File: config.mk
export PLATFORM = asap7
export DESIGN_NAME = mem_read_arbiter
export DESIGN_NICKNAME = d
export VERILOG_FILES = /design/src/rtl/mem_read_arbiter.sv
export SDC_FILE = /design/constraint.sdc
export NUM_CORES = 1
export LEC_CHECK = 0
export BUFFER_PORTS_ARGS = -buffer_cell BUFx2_ASAP7_75t_R
export CORE_MARGIN = 1
export CORE_UTILIZATION = 29
export CORNER = WC
export CTS_CLUSTER_SIZE = 25
export DETAILED_ROUTE_END_ITERATION = 10
export PLACE_DENSITY_LB_ADDON = 0.12
export SLEW_MARGIN = 20
export SYNTH_ARGS = -nofsm -noshare
export SYNTH_HDL_FRONTEND = slang
export SYNTH_SLANG_ARGS = --single-unit
File: constraint.sdc
# times in ps, capacitances in fF
create_clock -name clk -period 510 [get_ports clk]
set_input_delay 102 -clock clk [delete_from_list [all_inputs] [get_ports clk]]
set_output_delay 102 -clock clk [all_outputs]
set_load 2 [all_outputs]
File: src/rtl/mem_read_arbiter.sv
// Arbitrates the shared memory read port between instruction fetch (I) and data (D),
// tracking in-flight read owners in an in-order tag FIFO. Define MEM_ARB_ROUND_ROBIN_EN for round-robin arbitration.
module mem_read_arbiter #(
  parameter int MAX_OUT      = 4,
  parameter int STARVE_LIMIT = 3
) (
  input  logic        clk,
  input  logic        reset,
  input  logic        i_req,
  input  logic [15:0] i_addr,
  output logic        i_gnt,
  output logic        i_rvalid,
  output logic [15:0] i_raddr,
  output logic [15:0] i_rdata,
  input  logic        i_flush,
  input  logic        d_req,
  input  logic [15:0] d_addr,
  output logic        d_gnt,
  output logic        d_rvalid,
  output logic [15:0] d_raddr,
  output logic [15:0] d_rdata,
  output logic        mem_re,
  output logic [15:0] mem_raddr,
  input  logic        mem_ready,
  input  logic [15:0] mem_addr_out,
  input  logic [15:0] mem_data_out,
  output logic        err
);

  localparam int PTR_W = $clog2(MAX_OUT);
  localparam logic [PTR_W:0]   MAX_CNT = (PTR_W+1)'(MAX_OUT);
  localparam logic [PTR_W:0]   CNT_ONE = (PTR_W+1)'(1);
  localparam logic [PTR_W-1:0] PTR_ONE = PTR_W'(1);

  logic [PTR_W-1:0]   rd_ptr_r;
  logic [PTR_W-1:0]   wr_ptr_r;
  logic [PTR_W:0]     count_r;
  logic [MAX_OUT-1:0] owner_r;
  logic [MAX_OUT-1:0] kill_r;
  logic [MAX_OUT-1:0] owner_nxt_s;
  logic [MAX_OUT-1:0] kill_nxt_s;
  logic               can_issue_s;
  logic               push_s;
  logic               pop_s;
  logic               head_owner_s;
  logic               head_kill_s;
  logic               resp_ok_s;
  logic               i_gnt_s;
  logic               d_gnt_s;
  logic               err_r;
  logic               i_rvalid_r;
  logic               d_rvalid_r;
  logic [15:0]        i_raddr_r;
  logic [15:0]        i_rdata_r;
  logic [15:0]        d_raddr_r;
  logic [15:0]        d_rdata_r;

`ifdef MEM_ARB_ROUND_ROBIN_EN
  logic last_winner_r;
`else
  localparam int SW = $clog2(STARVE_LIMIT + 1);
  localparam logic [SW-1:0] STARVE_MAX = SW'(STARVE_LIMIT);
  logic [SW-1:0] starve_r;
  logic          force_i_s;
`endif

  // FIFO occupancy and head decode; a pop frees a slot for this cycle's grant
  always_comb begin
    can_issue_s  = (count_r < MAX_CNT) || mem_ready;
    pop_s        = mem_ready && (count_r != '0);
    head_owner_s = owner_r[rd_ptr_r];
    head_kill_s  = kill_r[rd_ptr_r] | (i_flush & ~head_owner_s);
    resp_ok_s    = pop_s & ~head_kill_s;
  end

`ifdef MEM_ARB_ROUND_ROBIN_EN
  // Round-robin grant: on contention the requester that did not win last is served
  always_comb begin
    i_gnt_s = 1'b0;
    d_gnt_s = 1'b0;
    if (!reset && can_issue_s) begin
      if (i_req && !i_flush && d_req) begin
        if (last_winner_r) begin
          i_gnt_s = 1'b1;
        end else begin
          d_gnt_s = 1'b1;
        end
      end else if (i_req && !i_flush) begin
        i_gnt_s = 1'b1;
      end else if (d_req) begin
        d_gnt_s = 1'b1;
      end else begin
        i_gnt_s = 1'b0;
      end
    end else begin
      d_gnt_s = 1'b0;
    end
  end
`else
  // Fixed D priority with a starvation escape for I
  always_comb begin
    i_gnt_s   = 1'b0;
    d_gnt_s   = 1'b0;
    force_i_s = (starve_r == STARVE_MAX);
    if (!reset && can_issue_s) begin
      d_gnt_s = d_req & ~force_i_s;
      i_gnt_s = i_req & ~i_flush & (~d_req | force_i_s);
    end else begin
      d_gnt_s = 1'b0;
    end
  end
`endif

  assign push_s    = i_gnt_s | d_gnt_s;
  assign i_gnt     = i_gnt_s;
  assign d_gnt     = d_gnt_s;
  assign mem_re    = push_s;
  assign mem_raddr = d_gnt_s ? d_addr : i_addr;

  // Next tag contents: flush kills every I entry, then the new grant is written
  always_comb begin
    owner_nxt_s = owner_r;
    kill_nxt_s  = kill_r;
    if (i_flush) begin
      kill_nxt_s = kill_r | ~owner_r;
    end else begin
      kill_nxt_s = kill_r;
    end
    if (push_s) begin
      owner_nxt_s[wr_ptr_r] = d_gnt_s;
      kill_nxt_s[wr_ptr_r]  = 1'b0;
    end else begin
      owner_nxt_s = owner_r;
    end
  end

  // Tag FIFO storage, pointers and occupancy
  always_ff @(posedge clk or posedge reset) begin
    if (reset) begin
      rd_ptr_r <= '0;
      wr_ptr_r <= '0;
      count_r  <= '0;
      owner_r  <= '0;
      kill_r   <= '0;
    end else begin
      owner_r <= owner_nxt_s;
      kill_r  <= kill_nxt_s;
      if (push_s) wr_ptr_r <= wr_ptr_r + PTR_ONE;
      else        wr_ptr_r <= wr_ptr_r;
      if (pop_s)  rd_ptr_r <= rd_ptr_r + PTR_ONE;
      else        rd_ptr_r <= rd_ptr_r;
      case ({push_s, pop_s})
        2'b10:   count_r <= count_r + CNT_ONE;
        2'b01:   count_r <= count_r - CNT_ONE;
        default: count_r <= count_r;
      endcase
    end
  end

  // Response routing one cycle after mem_ready; data holds between pulses
  always_ff @(posedge clk or posedge reset) begin
    if (reset) begin
      i_rvalid_r <= 1'b0;
      d_rvalid_r <= 1'b0;
      i_raddr_r  <= 16'h0000;
      i_rdata_r  <= 16'h0000;
      d_raddr_r  <= 16'h0000;
      d_rdata_r  <= 16'h0000;
      err_r      <= 1'b0;
    end else begin
      i_rvalid_r <= resp_ok_s & ~head_owner_s;
      d_rvalid_r <= resp_ok_s & head_owner_s;
      if (resp_ok_s && !head_owner_s) begin
        i_raddr_r <= mem_addr_out;
        i_rdata_r <= mem_data_out;
      end else begin
        i_raddr_r <= i_raddr_r;
        i_rdata_r <= i_rdata_r;
      end
      if (resp_ok_s && head_owner_s) begin
        d_raddr_r <= mem_addr_out;
        d_rdata_r <= mem_data_out;
      end else begin
        d_raddr_r <= d_raddr_r;
        d_rdata_r <= d_rdata_r;
      end
      err_r <= err_r | (mem_ready && (count_r == '0));
    end
  end

`ifdef MEM_ARB_ROUND_ROBIN_EN
  // Remember the most recent winner (reset favours I by recording D)
  always_ff @(posedge clk or posedge reset) begin
    if (reset) begin
      last_winner_r <= 1'b1;
    end else if (d_gnt_s) begin
      last_winner_r <= 1'b1;
    end else if (i_gnt_s) begin
      last_winner_r <= 1'b0;
    end else begin
      last_winner_r <= last_winner_r;
    end
  end
`else
  // Count consecutive denied I cycles; a flush cycle neither counts nor clears
  always_ff @(posedge clk or posedge reset) begin
    if (reset) begin
      starve_r <= '0;
    end else if (i_gnt_s || !i_req) begin
      starve_r <= '0;
    end else if (!i_flush && (starve_r != STARVE_MAX)) begin
      starve_r <= starve_r + SW'(1);
    end else begin
      starve_r <= starve_r;
    end
  end
`endif

  assign i_rvalid = i_rvalid_r;
  assign d_rvalid = d_rvalid_r;
  assign i_raddr  = i_raddr_r;
  assign i_rdata  = i_rdata_r;
  assign d_raddr  = d_raddr_r;
  assign d_rdata  = d_rdata_r;
  assign err      = err_r;

endmodule

## Yosys cells after proc, flatten, opt, wreduce, memory -nomap -nowiden

Cells that the tools add are included.

| word-level totals | value |
|---|---|
| register bits after elaboration | 84 |
| output and inout bits | 86 |
| word-level logic and storage cells | 78 |

| cells by class | value |
|---|---|
| add/sub/neg operators | 5 |
| order comparisons | 4 |
| equal/unequal tests | 4 |
| muxes and demuxes | 15 |
| bitwise operators | 20 |
| reductions and logical operators | 17 |

Operators with widths:

| kind | number |
|---|---|
| 2-to-1 mux 16 bit | 1 |
| 2-to-1 mux 4 bit | 2 |
| NOT 4 bit | 2 |
| bitwise AND 1 bit | 7 |
| logical AND 1 bit | 7 |
| adder 2 x 1 -> 2 bit, second input constant | 3 |
| less-than comparator 2 x 3 -> 1 bit, second input constant | 2 |
| case mux 3 bit (2 select lines) | 1 |
| 2-to-1 mux 1 bit | 5 |
| NOT 1 bit | 5 |
| bitwise AND 4 bit | 1 |
| binary-select mux 1 bit (select 2 bit) | 2 |
| bitwise mux 4 bit | 1 |
| == test 2 bit, second input constant | 2 |
| logical NOT 1 bit | 4 |
| 2-to-1 mux 2 bit | 2 |
| bitwise OR 1 bit | 4 |
| bitwise OR 4 bit | 1 |
| nonzero test 2 bit | 2 |
| adder 3 x 1 -> 3 bit, second input constant | 1 |
| logical NOT 3 bit | 1 |
| less-than comparator 3 bit, second input constant | 1 |
| nonzero test 3 bit | 1 |
| subtractor 3 x 1 -> 3 bit, second input constant | 1 |
| 5 further kinds | 6 |

## Depth between registers and ports, before layout

Gate-level depths: netlist (run 1).

| depth | value |
|---|---|
| depth in word-level cells | 8 |
| depth in mapped cells | 8 |
| depth with buffers taken out | 6 |

## Worst setup path after synthesis (run 1)

No wires, ideal clock.

| path | value |
|---|---|
| path type | in2out |
| start point | input mem_ready |
| end point | output mem_raddr[0] |
| arrival time | 370.0 ps |
| required time | 408.0 ps |
| setup slack | 38.0 ps |
| stages | 8 |
| cells stage by stage | BUFx4f > NOR2x1 > OR3x1 > BUFx3 > INVx1 > BUFx2 > AND2x2 > AO21x1 |

| between the ends | value |
|---|---|
| cells in the longest elaborated chain, start to end | 4 |

RTL lines:

| what | RTL line | text |
|---|---|---|
| start: declaration | 24 | `input logic mem_ready,` |
| logical OR 1 bit | 69 | `can_issue_s = (count_r < MAX_CNT) \|\| mem_ready;` |
| logical AND 1 bit | 105 | `if (!reset && can_issue_s) begin` |
| 2-to-1 mux 1 bit | 105 |  |
| named net d_gnt | 18 | `output logic d_gnt,` |
| 2-to-1 mux 16 bit | 118 | `assign mem_raddr = d_gnt_s ? d_addr : i_addr;` |
| end: declaration | 23 | `output logic [15:0] mem_raddr,` |

The timed path passes the listed nets, and every way through them passes these cells.

## Worst setup path in the final report (run 1)

| path | value |
|---|---|
| start point | register count_r[2] |
| end point | output mem_raddr[9] |

| between the ends | value |
|---|---|
| cells in the longest elaborated chain, start to end | 5 |

RTL lines:

| what | RTL line | text |
|---|---|---|
| start: declaration | 37 | `logic [PTR_W:0] count_r;` |
| start signal: assignment | 153 | `2'b10: count_r <= count_r + CNT_ONE;` |
| start signal: assignment | 154 | `2'b01: count_r <= count_r - CNT_ONE;` |
| start signal: assignment | 155 | `default: count_r <= count_r;` |
| less-than comparator 3 bit | 69 |  |
| logical OR 1 bit | 69 |  |
| logical AND 1 bit | 105 |  |
| 2-to-1 mux 1 bit | 105 |  |
| 2-to-1 mux 16 bit | 118 |  |

No other way between the ends.

==> results.md, run 1 <==
Place:
- Summed over all nets, the half-perimeter wirelength after detailed placement is 1110 um.
- The congestion estimate from routability-driven global placement came to 0.553.
- Input and output buffers added on the ports amount to 155.
- The setup slack at placement is 15.7 ps.

Layout:
- Across the whole layout, storage elements account for 31.8 um^2.
- The post-route netlist has 44.5% of its cells at a drive strength greater than 1.
- The number of antenna diodes is 0.
- The area growth from synthesis to layout is 29.6%.
- The area used by multi-input combinational logic is 21.5 um^2.
- The number of nets in the finished design is 735.
- The fill cell instance count of the final layout is 1,098.

Global route:
- The overflow left after global routing is 0.
- The pin count of the biggest net entering global routing is 52.
- The global routing usage summed across all routing layers is 6.79%.
- The global-route wire length before repair is 2300 um.
- The via count of the first global-routing pass is 4,605.

Timing:
- Between clock sinks in the finished design, the worst skew comes to 6.77 ps.
- The worst setup margin is -7.00 ps.
- Setup repair after global routing could not meet its margin everywhere.
- At the pin with the least slew margin, the transition time is 189 ps.
- The routed design could run at a clock period as short as 517 ps.
- The part of the cycle the worst path needs is 101%.
- The worst relative slew slack is 41.0%.
- The count of pins over their slew limit is 0.
- Static timing analysis puts the maximum clock frequency at 1.93 GHz.
- The worst hold slack is 33.3 ps.
- Setup total negative slack on the finished layout was measured at -61.9 ps.
- The count of endpoints failing hold in the final timing report is 0.
- The number of setup violations in the final report is 17.

Synth:
- Ranked by total cell area, the synthesized netlist is headed by DFFASRHQNx1_ASAP7_75t_R, OA21x2_ASAP7_75t_R, OR3x1_ASAP7_75t_R.
- The mean cell area of the mapped netlist is 0.144 um^2.
- The proportion of synthesized chip area in sequential cells is 52.3%.
- The count of synthesis-stage warnings from yosys is 1.
- The async set-reset flop share out of synthesis is 100%.
- Synthesis handed over a netlist of 422 instances.
- The flip-flop and latch count after synthesis is 84.
- By instance count, the leading cell after synthesis is INVx1_ASAP7_75t_R.
- The synthesized netlist devotes 16.8% of its cell area to compound gates.
- Of the total synthesized cell area, the portion taken by XOR and XNOR cells is 1.84%.
- The library cell with the largest summed area after synthesis is DFFASRHQNx1_ASAP7_75t_R.
- Of the total synthesized cell area, the portion taken by AND, OR, NAND and NOR gates is 16.7%.
- After synthesis, the largest family of logic cells by area is compound AO/OA/AOI/OAI gates.
- The most used flip-flop cell after synthesis is DFFASRHQNx1_ASAP7_75t_R.
- The number of distinct standard cells referenced by the synthesized netlist is 28.
- The synthesized cell area is 60.9 um^2.
- The proportion of netlist area held by the largest area contributor is 52.3%.
- The area share of fa/ha/maj cells after synthesis is 0%.
- After synthesis, the most frequently instantiated cells are INVx1_ASAP7_75t_R, DFFASRHQNx1_ASAP7_75t_R, OR3x1_ASAP7_75t_R.

Critical path:
- The number of cell instances on the worst register-to-register path is 7.
- The startpoint of the lowest-slack register-to-register path is count_r[2]$_DFFE_PP0P_.
- The element type at the critical path end is a primary output.
- STA puts the critical path data required time at 408 ps.
- The end of the worst register-to-register path is d_rdata[5]$_DFFE_PP0P_.
- The worst setup path is launched from a register.
- The worst-case register-to-register setup slack is 29 ps.
- The beginning of the critical path is count_r[2]$_DFFE_PP0P_.
- The critical path data arrival time is 415 ps.
- The critical path ends at mem_raddr[9].
- The peak fanout along the critical path is 16.
- The path type of the worst setup path is reg2out.

Power and ir drop:
- The power share of the combinational group is 51.7%.
- Cell internal power was estimated by the tool at 508 uW.
- The clock network is responsible for 11.1% of the overall power.
- The share of total power dissipated in sequential elements is 37.2%.
- For this design the static power due to leakage is 0.734 uW.
- Dividing total power by cell area gives a power density of 10,200 nW/um^2.
- In this run switching power makes up 36.7% of total power.
- The switching component of the power is 295 uW.
- VDD sags by at most 0.00284 V.

Clocking:
- The clock buffer count from CTS is 9.
- No sink is reached through more buffers than the 2 on the longest clock path.
- At the later pin of the worst-skew pair, clock insertion delay measures 93 ps.
- TritonCTS built the clock tree.
- The register clock-pin slew on the reported worst setup and hold paths is 36 ps.
- The H-tree depth reported by CTS is 3.
- The clock net in this run drives a total of 84 sinks.
- The cell chosen for the clock root is BUFx4_ASAP7_75t_R.

Flow run:
- The tool flagged a number of max-cap violations equal to 0.

Die:
- In this run the vertical extent of the chip is 16.5 um.
- The initialized floorplan defines 53 standard-cell rows.
- For this configuration, the core starts out at a cell density of 29.5%.
- The chip width is 16.5 um.
- The number of top-level pins is 156.
- In this run the standard cell core region covers 206 um^2.
- The die covers 272 um^2.

Routing:
- Once detail routing completed, the nets flagged for antenna violations numbered 0.
- The final layout contains routed wiring with a total length of 1530 um.
- The length of the first detailed-routing pass in iterations is 3.
- In this run, the number of DRC markers left after iteration 0 of detailed routing was 61.
- After detailed routing, the average wire length per cell comes to 1.97 um.
- The number of DRC violations after detailed routing is 0.
- Using the TritonRoute via totals, the vias-per-cell ratio works out to 6.17.
- The total number of vias is 4,770.

Hold path:
- The startpoint identified for the worst hold timing path is i_req.
- The kind of path behind the tightest hold check is in2reg.

Run status:
- The final reports fail on negative setup slack.
- The flow ran to the end, but the final reports show violations.
critical path, stage by stage, from the launching register on:
cell and delay [ps]:
DFFASRHQNx1_ASAP7_75t_R 96, NOR2x1_ASAP7_75t_R 27, OR3x2_ASAP7_75t_R 72, BUFx4f_ASAP7_75t_R 50, AO21x1_ASAP7_75t_R 39, BUFx2_ASAP7_75t_R 34
logic make-up after synthesis:
group | count (synthesis)
compound gates | 100
xor+xnor | 7
flops | 84
simple gates | 114
buf+inv | 116
other cells | 1
cells in the final DEF, fill, tap and decap left out, drive strengths merged, types with 9 or more instances in the layout:
| master | synthesis | final |
|---|---|---|
| NAND2 | 9 | 9 |
| DFFASRHQN | 84 | 84 |
| OA21 | 65 | 65 |
| TIEHI | 1 | 84 |
| INV | 86 | 88 |
| AND2 | 20 | 20 |
| AO21 | 18 | 18 |
| BUF | 30 | 190 |
| OR3 | 73 | 73 |
per-layer routing:
| layer | part of all wire [%] | GRT usage, % | routed length, um |
|---|---|---|---|
| M7 | 0 | 0 | 0 |
| M6 | 0 | 0 | 0 |
| M3 | 45 | 12.8 | 682 |
| M2 | 39 | 15.4 | 596 |
| M5 | 8.9 | 3.65 | 135 |
| M4 | 7.2 | 1.80 | 110 |
metrics by stage:
step / util [%] / power [uW] / std cells / instance area, um^2
6_report: 38.3 / 803 / 773 / 79.0
5_1_grt: 38.3 / 838 / 773 / 79.0
4_1_cts: 38.2 / 807 / 772 / 78.7
3_5_place_dp: 37.2 / 717 / 753 / 76.7
3_3_place_gp: 37.2 / 716 / 753 / 76.7
2_1_floorplan: - / 633 / 505 / 64.6
how the worst min path moves through the flow:
| stage | slack (ps) | endpoint | depth (start not counted) |
|---|---|---|---|
| floorplan | 78 | err$_DFF_PP0_ | 1 |
| global placement | 82 | err$_DFF_PP0_ | 1 |
| detailed placement | 82 | err$_DFF_PP0_ | 1 |
| CTS | 28 | starve_r[0]$_DFFE_PP0P_ | 2 |
| global route | 24 | starve_r[0]$_DFFE_PP0P_ | 2 |
| finish | 33 | starve_r[0]$_DFFE_PP0P_ | 2 |
power groups by stage:
stage | Combinational [uW] | Sequential (uW) | Clock (uW)
6_report | 415 | 299 | 89.1
5_1_grt | 439 | 303 | 95.9
4_1_cts | 414 | 302 | 91.1
3_5_place_dp | 410 | 307 | 0
3_3_place_gp | 409 | 307 | 0
2_1_floorplan | 331 | 303 | 0
cell type report:
cell class / count / area share (%)
clock inverter: 1 / 0.111
clock buffer: 12 / 1.77
multi-input combinational: 221 / 27.3
tie: 84 / 4.65
sequential: 84 / 40.3
inverter: 86 / 4.89
tap: 106 / 3.91
timing repair inverter: 1 / 0.0923
timing repair buffer: 178 / 17.0
registers in the layout (all words and copies together), names as in the netlist:
register  cells
rd_ptr_r      2
i_rvalid      1
i_raddr      16
owner_r       4
count_r       3
d_raddr      16
d_rvalid      1
kill_r        4
i_rdata      16
err           1
starve_r      2
d_rdata      16
wr_ptr_r      2
timing repair:
action                                  in CTS  in global routing
setup buffers                                6                  1
hold buffers                                 0                  0
hold endpoints to repair                     0                  0
gates resized for setup                     11                  4
pin swaps                                    4                  0
gates cloned                                 1                  0
endpoints found under the setup margin      19                 42
No activity file was read; power rests on OpenSTA's default activity.
==> run 2: changes to the inputs <==
MAX_ROUTING_LAYER = M5   (was unset)
==> run 2 against run 1 <==
Effect of this change:
- via count fell by 0.40%
- the run still ends with negative setup slack unresolved
- count of clock-buffer cells in the layout unchanged
- total power rose by 1.8%
- critical endpoint unchanged
- setup slack lost 4.0 ps
==> results.md, run 2 (synthesis gave the netlist of run 1 again) <==
Routing:
- The number of nets with antenna violations after detailed routing was 0 (unchanged).
- The post-detailed-routing wire length came to 1540 um (+0.66%).
- The per-cell via count in the routed design came to 6.10 (-1.2%).
- The routed length on M3 is 670 um (-1.8%).
- The starting DRC count in detailed routing is 119 (+95%).
- The total number of vias came to 4,751 (-0.40%).
- The number of DRC violations after detailed routing came to 0 (unchanged).
- The detailed-route wire length per cell is 1.97 um (-0.12%).
- The length of the first detailed-routing pass in iterations was 4 (+1).
- The M4 layer wire length in the routed design is 106 um (-3.6%).
- The total routed wire length on the M2 layer is 610 um (+2.3%).

Global route:
- The global-route wire length before repair was 2340 um (+2.0%).
- The global routing usage summed across all routing layers is 9.03% (+2.2 points).
- The overflow left after global routing is 0 (unchanged).
- The via count of the first global-routing pass is 4,665 (+1.3%).
- The pin count of the biggest net entering global routing is 52 (unchanged).

Clocking:
- The cell chosen for the clock root is BUFx4_ASAP7_75t_R.
- The total number of clock tree sinks is 84 (unchanged).
- The register clock-pin slew on the reported worst setup and hold paths came to 39 ps (+3 ps).
- The clock buffer count from CTS was 9 (unchanged).
- The clock latency on the worst-skew pair was 95 ps (+2 ps).
- The hold buffer count at cts is 0 (unchanged).
- The maximum buffer depth of the clock tree is 2 (unchanged).
- The CTS tree is done.
- The H-tree depth reported by CTS is 3 (unchanged).

Power and ir drop:
- The power density over the cells is 10,200 nW/um^2 (about the same).
- The standby leakage power came to 0.765 uW (+4.2%).
- The worst ir drop on vdd is 0.00301 V (+5.9%).

Die:
- The number of top-level pins came to 156 (unchanged).
- The core footprint was 206 um^2 (unchanged).
- The die outline area is 272 um^2 (unchanged).
- The starting utilization of the core area came to 29.5% (unchanged).
- The vertical die dimension came to 16.5 um (unchanged).
- The number of rows in the core area was 53 (unchanged).
- The chip width was 16.5 um (unchanged).

Critical path:
- The worst-case register-to-register setup slack came to 35 ps (+6 ps).
- The signal on the critical path passes through OAI21x1, OR3x1, INVx2, BUFx6f, AND2x2, AO21x1, BUFx3.
- The number of cell instances on the worst register-to-register path is 7 (unchanged).
- The depth of the critical timing path with buffers and inverters included is 7 (+2).
- STA classifies the critical path endpoint as a primary output.
- The worst register-to-register path begins at count_r[2]$_DFFE_PP0P_.
- The cell type of the slowest stage on the worst timing path is DFFASRHQNx1_ASAP7_75t_R.
- The critical path endpoint is mem_raddr[9].
- The category of cells accounting for the largest share of critical-path delay is flip-flops.
- The end of the worst register-to-register path is d_rdata[11]$_DFFE_PP0P_.
- The critical path starts at starve_r[0]$_DFFE_PP0P_.
- The sum of buffers and inverters on the critical path came to 3 (+1).
- The critical path data arrival time is 419 ps (+4 ps).
- The peak fanout along the critical path is 9 (-7).
- STA classifies the critical path startpoint as a register.
- The setup path with the least slack is of type reg2out.
- The required time reported for the critical path endpoint was 408 ps (about the same).
- The highest cell delay on the worst timing path came to 106 ps (+10 ps).

Place:
- The post-placement cell area is 76.8 um^2 (about the same).
- The final weighted congestion of routability-driven global placement is 0.605 (+9.4%).
- The estimated wirelength of the detail-placed design was 1110 um (+0.17%).
- The count of buffers from port buffering is 155 (unchanged).

Timing:
- The actual slew at the worst max-slew pin is 190 ps (+1.08 ps).
- The final sum of negative setup slack is -161 ps (-99.2 ps).
- The highest clock rate came to 1.92 GHz (-0.77%).
- The part of the cycle the worst path needs is 102% (+0.78 points).
- The worst clock skew is 6.24 ps (-0.528 ps).
- The time the worst path needs with I/O delays and setup is 521 ps (+3.99 ps).
- The worst hold slack is 29.6 ps (-3.65 ps).
- The worst setup margin is -11.0 ps (-3.99 ps).
- Setup repair after global routing could not meet its margin everywhere.
- The worst relative slew slack is 40.6% (-0.34 points).
- The number of setup violations in the final report came to 17 (unchanged).
- The count of endpoints failing hold in the final timing report came to 0 (unchanged).
- The count of pins over their slew limit is 0 (unchanged).

Layout:
- The fraction of final layout cells with drive strength greater than 1 is 44.9% (+0.35 points).
- The number of nets in the finished design is 738 (+0.41%).
- The number of antenna diodes was 0 (unchanged).
- The area growth from synthesis to layout is 31.9%.
- In the layout the commonest cells are BUFx2_ASAP7_75t_R, DFFASRHQNx1_ASAP7_75t_R, TIEHIx1_ASAP7_75t_R.
- The final non-filler cell area came to 80.4 um^2 (+1.8%).
- The commonest non-fill, non-tap cell in the layout is BUFx2_ASAP7_75t_R.
- The fill cell instance count of the final layout is 1,101 (+0.27%).

Hold path:
- The kind of path behind the tightest hold check is in2reg.

Run status:
- The run finished, with violations left.
- The final reports fail on negative setup slack.

Flow run:
- The max capacitance violation total is 0 (unchanged).
==> run 2: cell count changes in the layout (fill, tap and decap cells not counted), moves of 2 or more <==
cell | before | now
BUFx8_ASAP7_75t_R | 0 | 2
AND2x4_ASAP7_75t_R | 0 | 8
AND2x2_ASAP7_75t_R | 20 | 12
BUFx2_ASAP7_75t_R | 165 | 155
BUFx3_ASAP7_75t_R | 9 | 22
==> run 2: how the worst min path moves through the flow <==
| stage | from | endpoint | cells after the start |
|---|---|---|---|
| CTS | i_req | starve_r[0]$_DFFE_PP0P_ | 2 |
| global placement | err$_DFF_PP0_ | err$_DFF_PP0_ | 1 |
| floorplan | err$_DFF_PP0_ | err$_DFF_PP0_ | 1 |
| finish | i_req | starve_r[0]$_DFFE_PP0P_ | 2 |
| detailed placement | err$_DFF_PP0_ | err$_DFF_PP0_ | 1 |
| global route | i_req | starve_r[1]$_DFFE_PP0P_ | 2 |
==> run 2: final cells by class <==
class / instances / area, um^2 / share of cell area, %
Tap cell: 106 / 3.09 / 3.84
Clock buffer: 12 / 1.47 / 1.83
Clock inverter: 4 / 0.554 / 0.689
Timing Repair Buffer: 182 / 13.9 / 17.3
Tie cell: 84 / 3.67 / 4.57
Multi-Input combinational cell: 221 / 22.0 / 27.3
Sequential cell: 84 / 31.8 / 39.6
Inverter: 86 / 3.86 / 4.81
==> run 2: where the power goes <==
group / internal (uW) / leakage (uW) / total (uW) / switching [uW]
sequential: 269 / 0.218 / 299 / 28.9
combinational: 201 / 0.516 / 419 / 218
clock: 44.9 / 0.0311 / 99.7 / 54.8
total: 516 / 0.765 / 818 / 301
==> run 2: stage by stage <==
stage | cells | setup WS (ps) | power, uW | utilization [%]
floorplan | 505 | 18.8 | 633 | -
global placement | 754 | 19.5 | 716 | 37.2
detailed placement | 754 | 14.6 | 719 | 37.2
CTS | 777 | -17.4 | 822 | 38.8
global route | 779 | -35.2 | 854 | 39.0
finish | 779 | -11.0 | 818 | 39.0
==> run 2: timing repair <==
| item | 4_1_cts | 5_1_grt |
|---|---|---|
| resized for setup | 27 | 6 |
| pin swaps | 3 | 1 |
| setup buffers | 6 | 2 |
| hold endpoints to repair | 0 | 0 |
| cloned | 1 | 0 |
| endpoints found under the setup margin | 19 | 53 |
==> run 2: routing by layer <==
layer  part of all wire (%)  GRT usage, %
M4                      6.9          2.14
M7                        0             -
M3                       44          12.7
M5                      9.6          3.75
M6                        0             -
M2                       40          15.9
==> run 3: changes to the inputs <==
CORE_UTILIZATION = 52   (was 29)
==> run 3 against run 2 <==
Effect of this change:
- the flow still finishes with violations (negative setup slack)
- critical path type unchanged
- non-clock buffer count is 3 lower
- first-iteration DRC count is 5.0% higher
- largest power group unchanged
- critical path depth stayed put
- largest cell class unchanged
- clock skew is 1.1 ps higher
==> results.md, run 3 (synthesis gave the netlist of run 1 again) <==
Critical path:
- The worst setup path is captured at a primary output.
- The highest cell delay on the worst timing path is 98 ps (-8 ps).
- The sum of buffers and inverters on the critical path is 3 (unchanged).
- The peak fanout along the critical path was 6 (-3).
- The required time reported for the critical path endpoint is 408 ps (about the same).
- The worst setup path is of the reg2out kind.
- The critical path data arrival time was 427 ps (+8 ps).
- The category of cells accounting for the largest share of critical-path delay is simple AND/OR/NAND/NOR gates.
- Walking the worst path, the cells encountered are NOR2x1, OR3x1, INVx2, BUFx6f, AND2x2, AO21x1, BUFx3.
- Among all stages on the critical path, the largest delay is contributed by DFFASRHQNx1_ASAP7_75t_R.
- STA classifies the critical path startpoint as a register.

Routing:
- The top routing layer in use is M5.
- The per-cell via count in the routed design is 6.29 (+3.1%).
- The detailed-route wire length per cell was 1.79 um (-8.9%).
- The routed length on M3 was 652 um (-2.7%).
- The total number of vias was 4,704 (-0.99%).
- The M4 layer wire length in the routed design is 146 um (+38%).
- The post-detailed-routing wire length is 1340 um (-13%).
- The number of DRC violations after detailed routing is 0 (unchanged).
- The number of nets with antenna violations after detailed routing came to 0 (unchanged).
- The starting DRC count in detailed routing is 125 (+5.0%).
- The length of the first detailed-routing pass in iterations is 3 (-1).
- The total routed wire length on the M2 layer was 465 um (-24%).

Timing:
- The final sum of negative setup slack is -250 ps (-89.0 ps).
- The actual slew at the worst max-slew pin is 199 ps (+8.67 ps).
- The number of setup violations in the final report is 16 (-1).
- The worst clock skew was 7.30 ps (+1.06 ps).
- The time the worst path needs with I/O delays and setup is 529 ps (+8.36 ps).
- The worst setup margin is -19.3 ps (-8.36 ps).
- The highest clock rate is 1.89 GHz (-1.6%).
- The part of the cycle the worst path needs came to 104% (+1.6 points).
- The worst relative slew slack is 37.9% (-2.7 points).
- The count of pins over their slew limit is 0 (unchanged).
- Setup repair after global routing could not meet its margin everywhere.
- The count of endpoints failing hold in the final timing report is 0 (unchanged).

Layout:
- The end-of-flow core utilization is 70.2% (+31 points).
- The number of antenna diodes is 0 (unchanged).
- The number of nets in the finished design is 735 (-0.41%).
- The area used by multi-input combinational logic came to 22.1 um^2 (+0.80%).
- The top cell types in the final layout, fill and taps aside, are BUFx2_ASAP7_75t_R, DFFASRHQNx1_ASAP7_75t_R, TIEHIx1_ASAP7_75t_R.
- The final non-filler cell area is 79.4 um^2 (-1.3%).
- The sequential standard cell area is 31.8 um^2 (unchanged).
- The area growth from synthesis to layout is 30.3%.
- The fill cell instance count of the final layout is 636 (-42%).
- The fraction of final layout cells with drive strength greater than 1 is 44.5% (-0.40 points).
- The commonest non-fill, non-tap cell in the layout is BUFx2_ASAP7_75t_R.
- The number of cells in the finished layout apart from fillers is 748 (-4.0%).

Clocking:
- TritonCTS built the clock tree.
- In this run the clock root is driven by a BUFx4_ASAP7_75t_R.
- The clock latency on the worst-skew pair was 93 ps (-3 ps).
- The clock buffer count from CTS is 9 (unchanged).
- The total number of clock tree sinks was 84 (unchanged).
- The maximum buffer depth of the clock tree is 2 (unchanged).
- The register clock-pin slew on the reported worst setup and hold paths is 38 ps (about the same).
- The hold buffer count at cts is 0 (unchanged).
- The H-tree depth reported by CTS came to 3 (unchanged).

Global route:
- The pin count of the biggest net entering global routing was 65 (+25%).
- The global-route wire length before repair came to 2140 um (-8.7%).
- The via count of the first global-routing pass was 4,555 (-2.4%).
- The global routing usage summed across all routing layers came to 13.2% (+4.1 points).
- The overflow left after global routing came to 0 (unchanged).

Power and ir drop:
- The power density over the cells is 10,200 nW/um^2 (+0.57%).
- The standby leakage power is 0.766 uW (about the same).
- The worst ir drop on vdd is 0.00549 V (+82%).

Die:
- The number of top-level pins was 156 (unchanged).
- The starting utilization of the core area was 53.8% (+24 points).
- The die outline area was 164 um^2 (-40%).
- The number of rows in the core area came to 39 (-26%).
- The core footprint is 113 um^2 (-45%).
- The chip width is 12.8 um (-22%).
- The vertical die dimension came to 12.8 um (-22%).

Flow run:
- The max capacitance violation total is 0 (unchanged).

Run status:
- The flow ran to the end, but the final reports show violations.
- The final reports fail on negative setup slack.

Place:
- The count of buffers from port buffering is 155 (unchanged).
- The setup slack at placement was 33.8 ps (+19.2 ps).
- The estimated wirelength of the detail-placed design came to 984 um (-11%).
- The post-placement cell area came to 75.7 um^2 (-1.4%).
- The final weighted congestion of routability-driven global placement is 0.647 (+6.8%).
- The placed instance count is 723 (-4.1%).

Hold path:
- The kind of path behind the tightest hold check is in2reg.
run 3: cell count changes in the layout (fill, tap and decap cells not counted), sizes merged:
cell / delta
BUF: -1
CKINVDC: -1
INV: -1
run 3: layout make-up:
cell class / instances / share of cell area [%]
tie: 84 / 4.63
timing repair buffer: 179 / 17.3
multi-input combinational: 221 / 27.9
clock inverter: 2 / 0.202
tap: 78 / 2.87
inverter: 86 / 4.83
clock buffer: 14 / 2.20
sequential: 84 / 40.1
run 3: through the flow:
step | power (uW) | hold slack (ps)
floorplan | 633 | 77.6
global placement | 705 | 81.2
detailed placement | 710 | 86.4
CTS | 814 | 28.1
global route | 842 | 23.3
finish | 812 | 30.2
run 3: worst register-to-register path, stage by stage (launching register included):
cell and delay, ps:
DFFASRHQNx1_ASAP7_75t_R 144, NAND2x1_ASAP7_75t_R 26, OA211x2_ASAP7_75t_R 56, OR3x2_ASAP7_75t_R 66
BUFx5_ASAP7_75t_R 80, OR3x1_ASAP7_75t_R 77, OA21x2_ASAP7_75t_R 29
run 3: repair_timing:
action,4_1_cts,5_1_grt
setup endpoints to repair,19,17
resized for setup,30,8
setup buffers,6,1
pin swaps,3,1
gates cloned,2,0
run 3: worst paths after layout:
kind	startpoint	to	slack, ps	cells after the start
min	i_req	starve_r[1]$_DFFE_PP0P_	30	2
min in group asynchronous	reset	count_r[1]$_DFFE_PP0P_	50	2
max in group asynchronous	reset	rd_ptr_r[0]$_DFFE_PP0P_	306	3
max reg2reg	rd_ptr_r[0]$_DFFE_PP0P_	d_rdata[11]$_DFFE_PP0P_	28	6
max	count_r[2]$_DFFE_PP0P_	mem_raddr[3]	-19	7
min reg2reg	err$_DFF_PP0_	err$_DFF_PP0_	84	1
run 3: report_power, final:
part	switching, uW	internal [uW]	total, uW
registers	31.6	270	301
logic	210	199	409
clock network	50.5	50.8	101
run 3: routing by layer:
metal,vias up,global-route usage [%]
M1,1754,-
M4,89,4.20
M5,0,4.31
M7,-,-
M6,0,-
M3,334,19.7
M2,2527,21.6
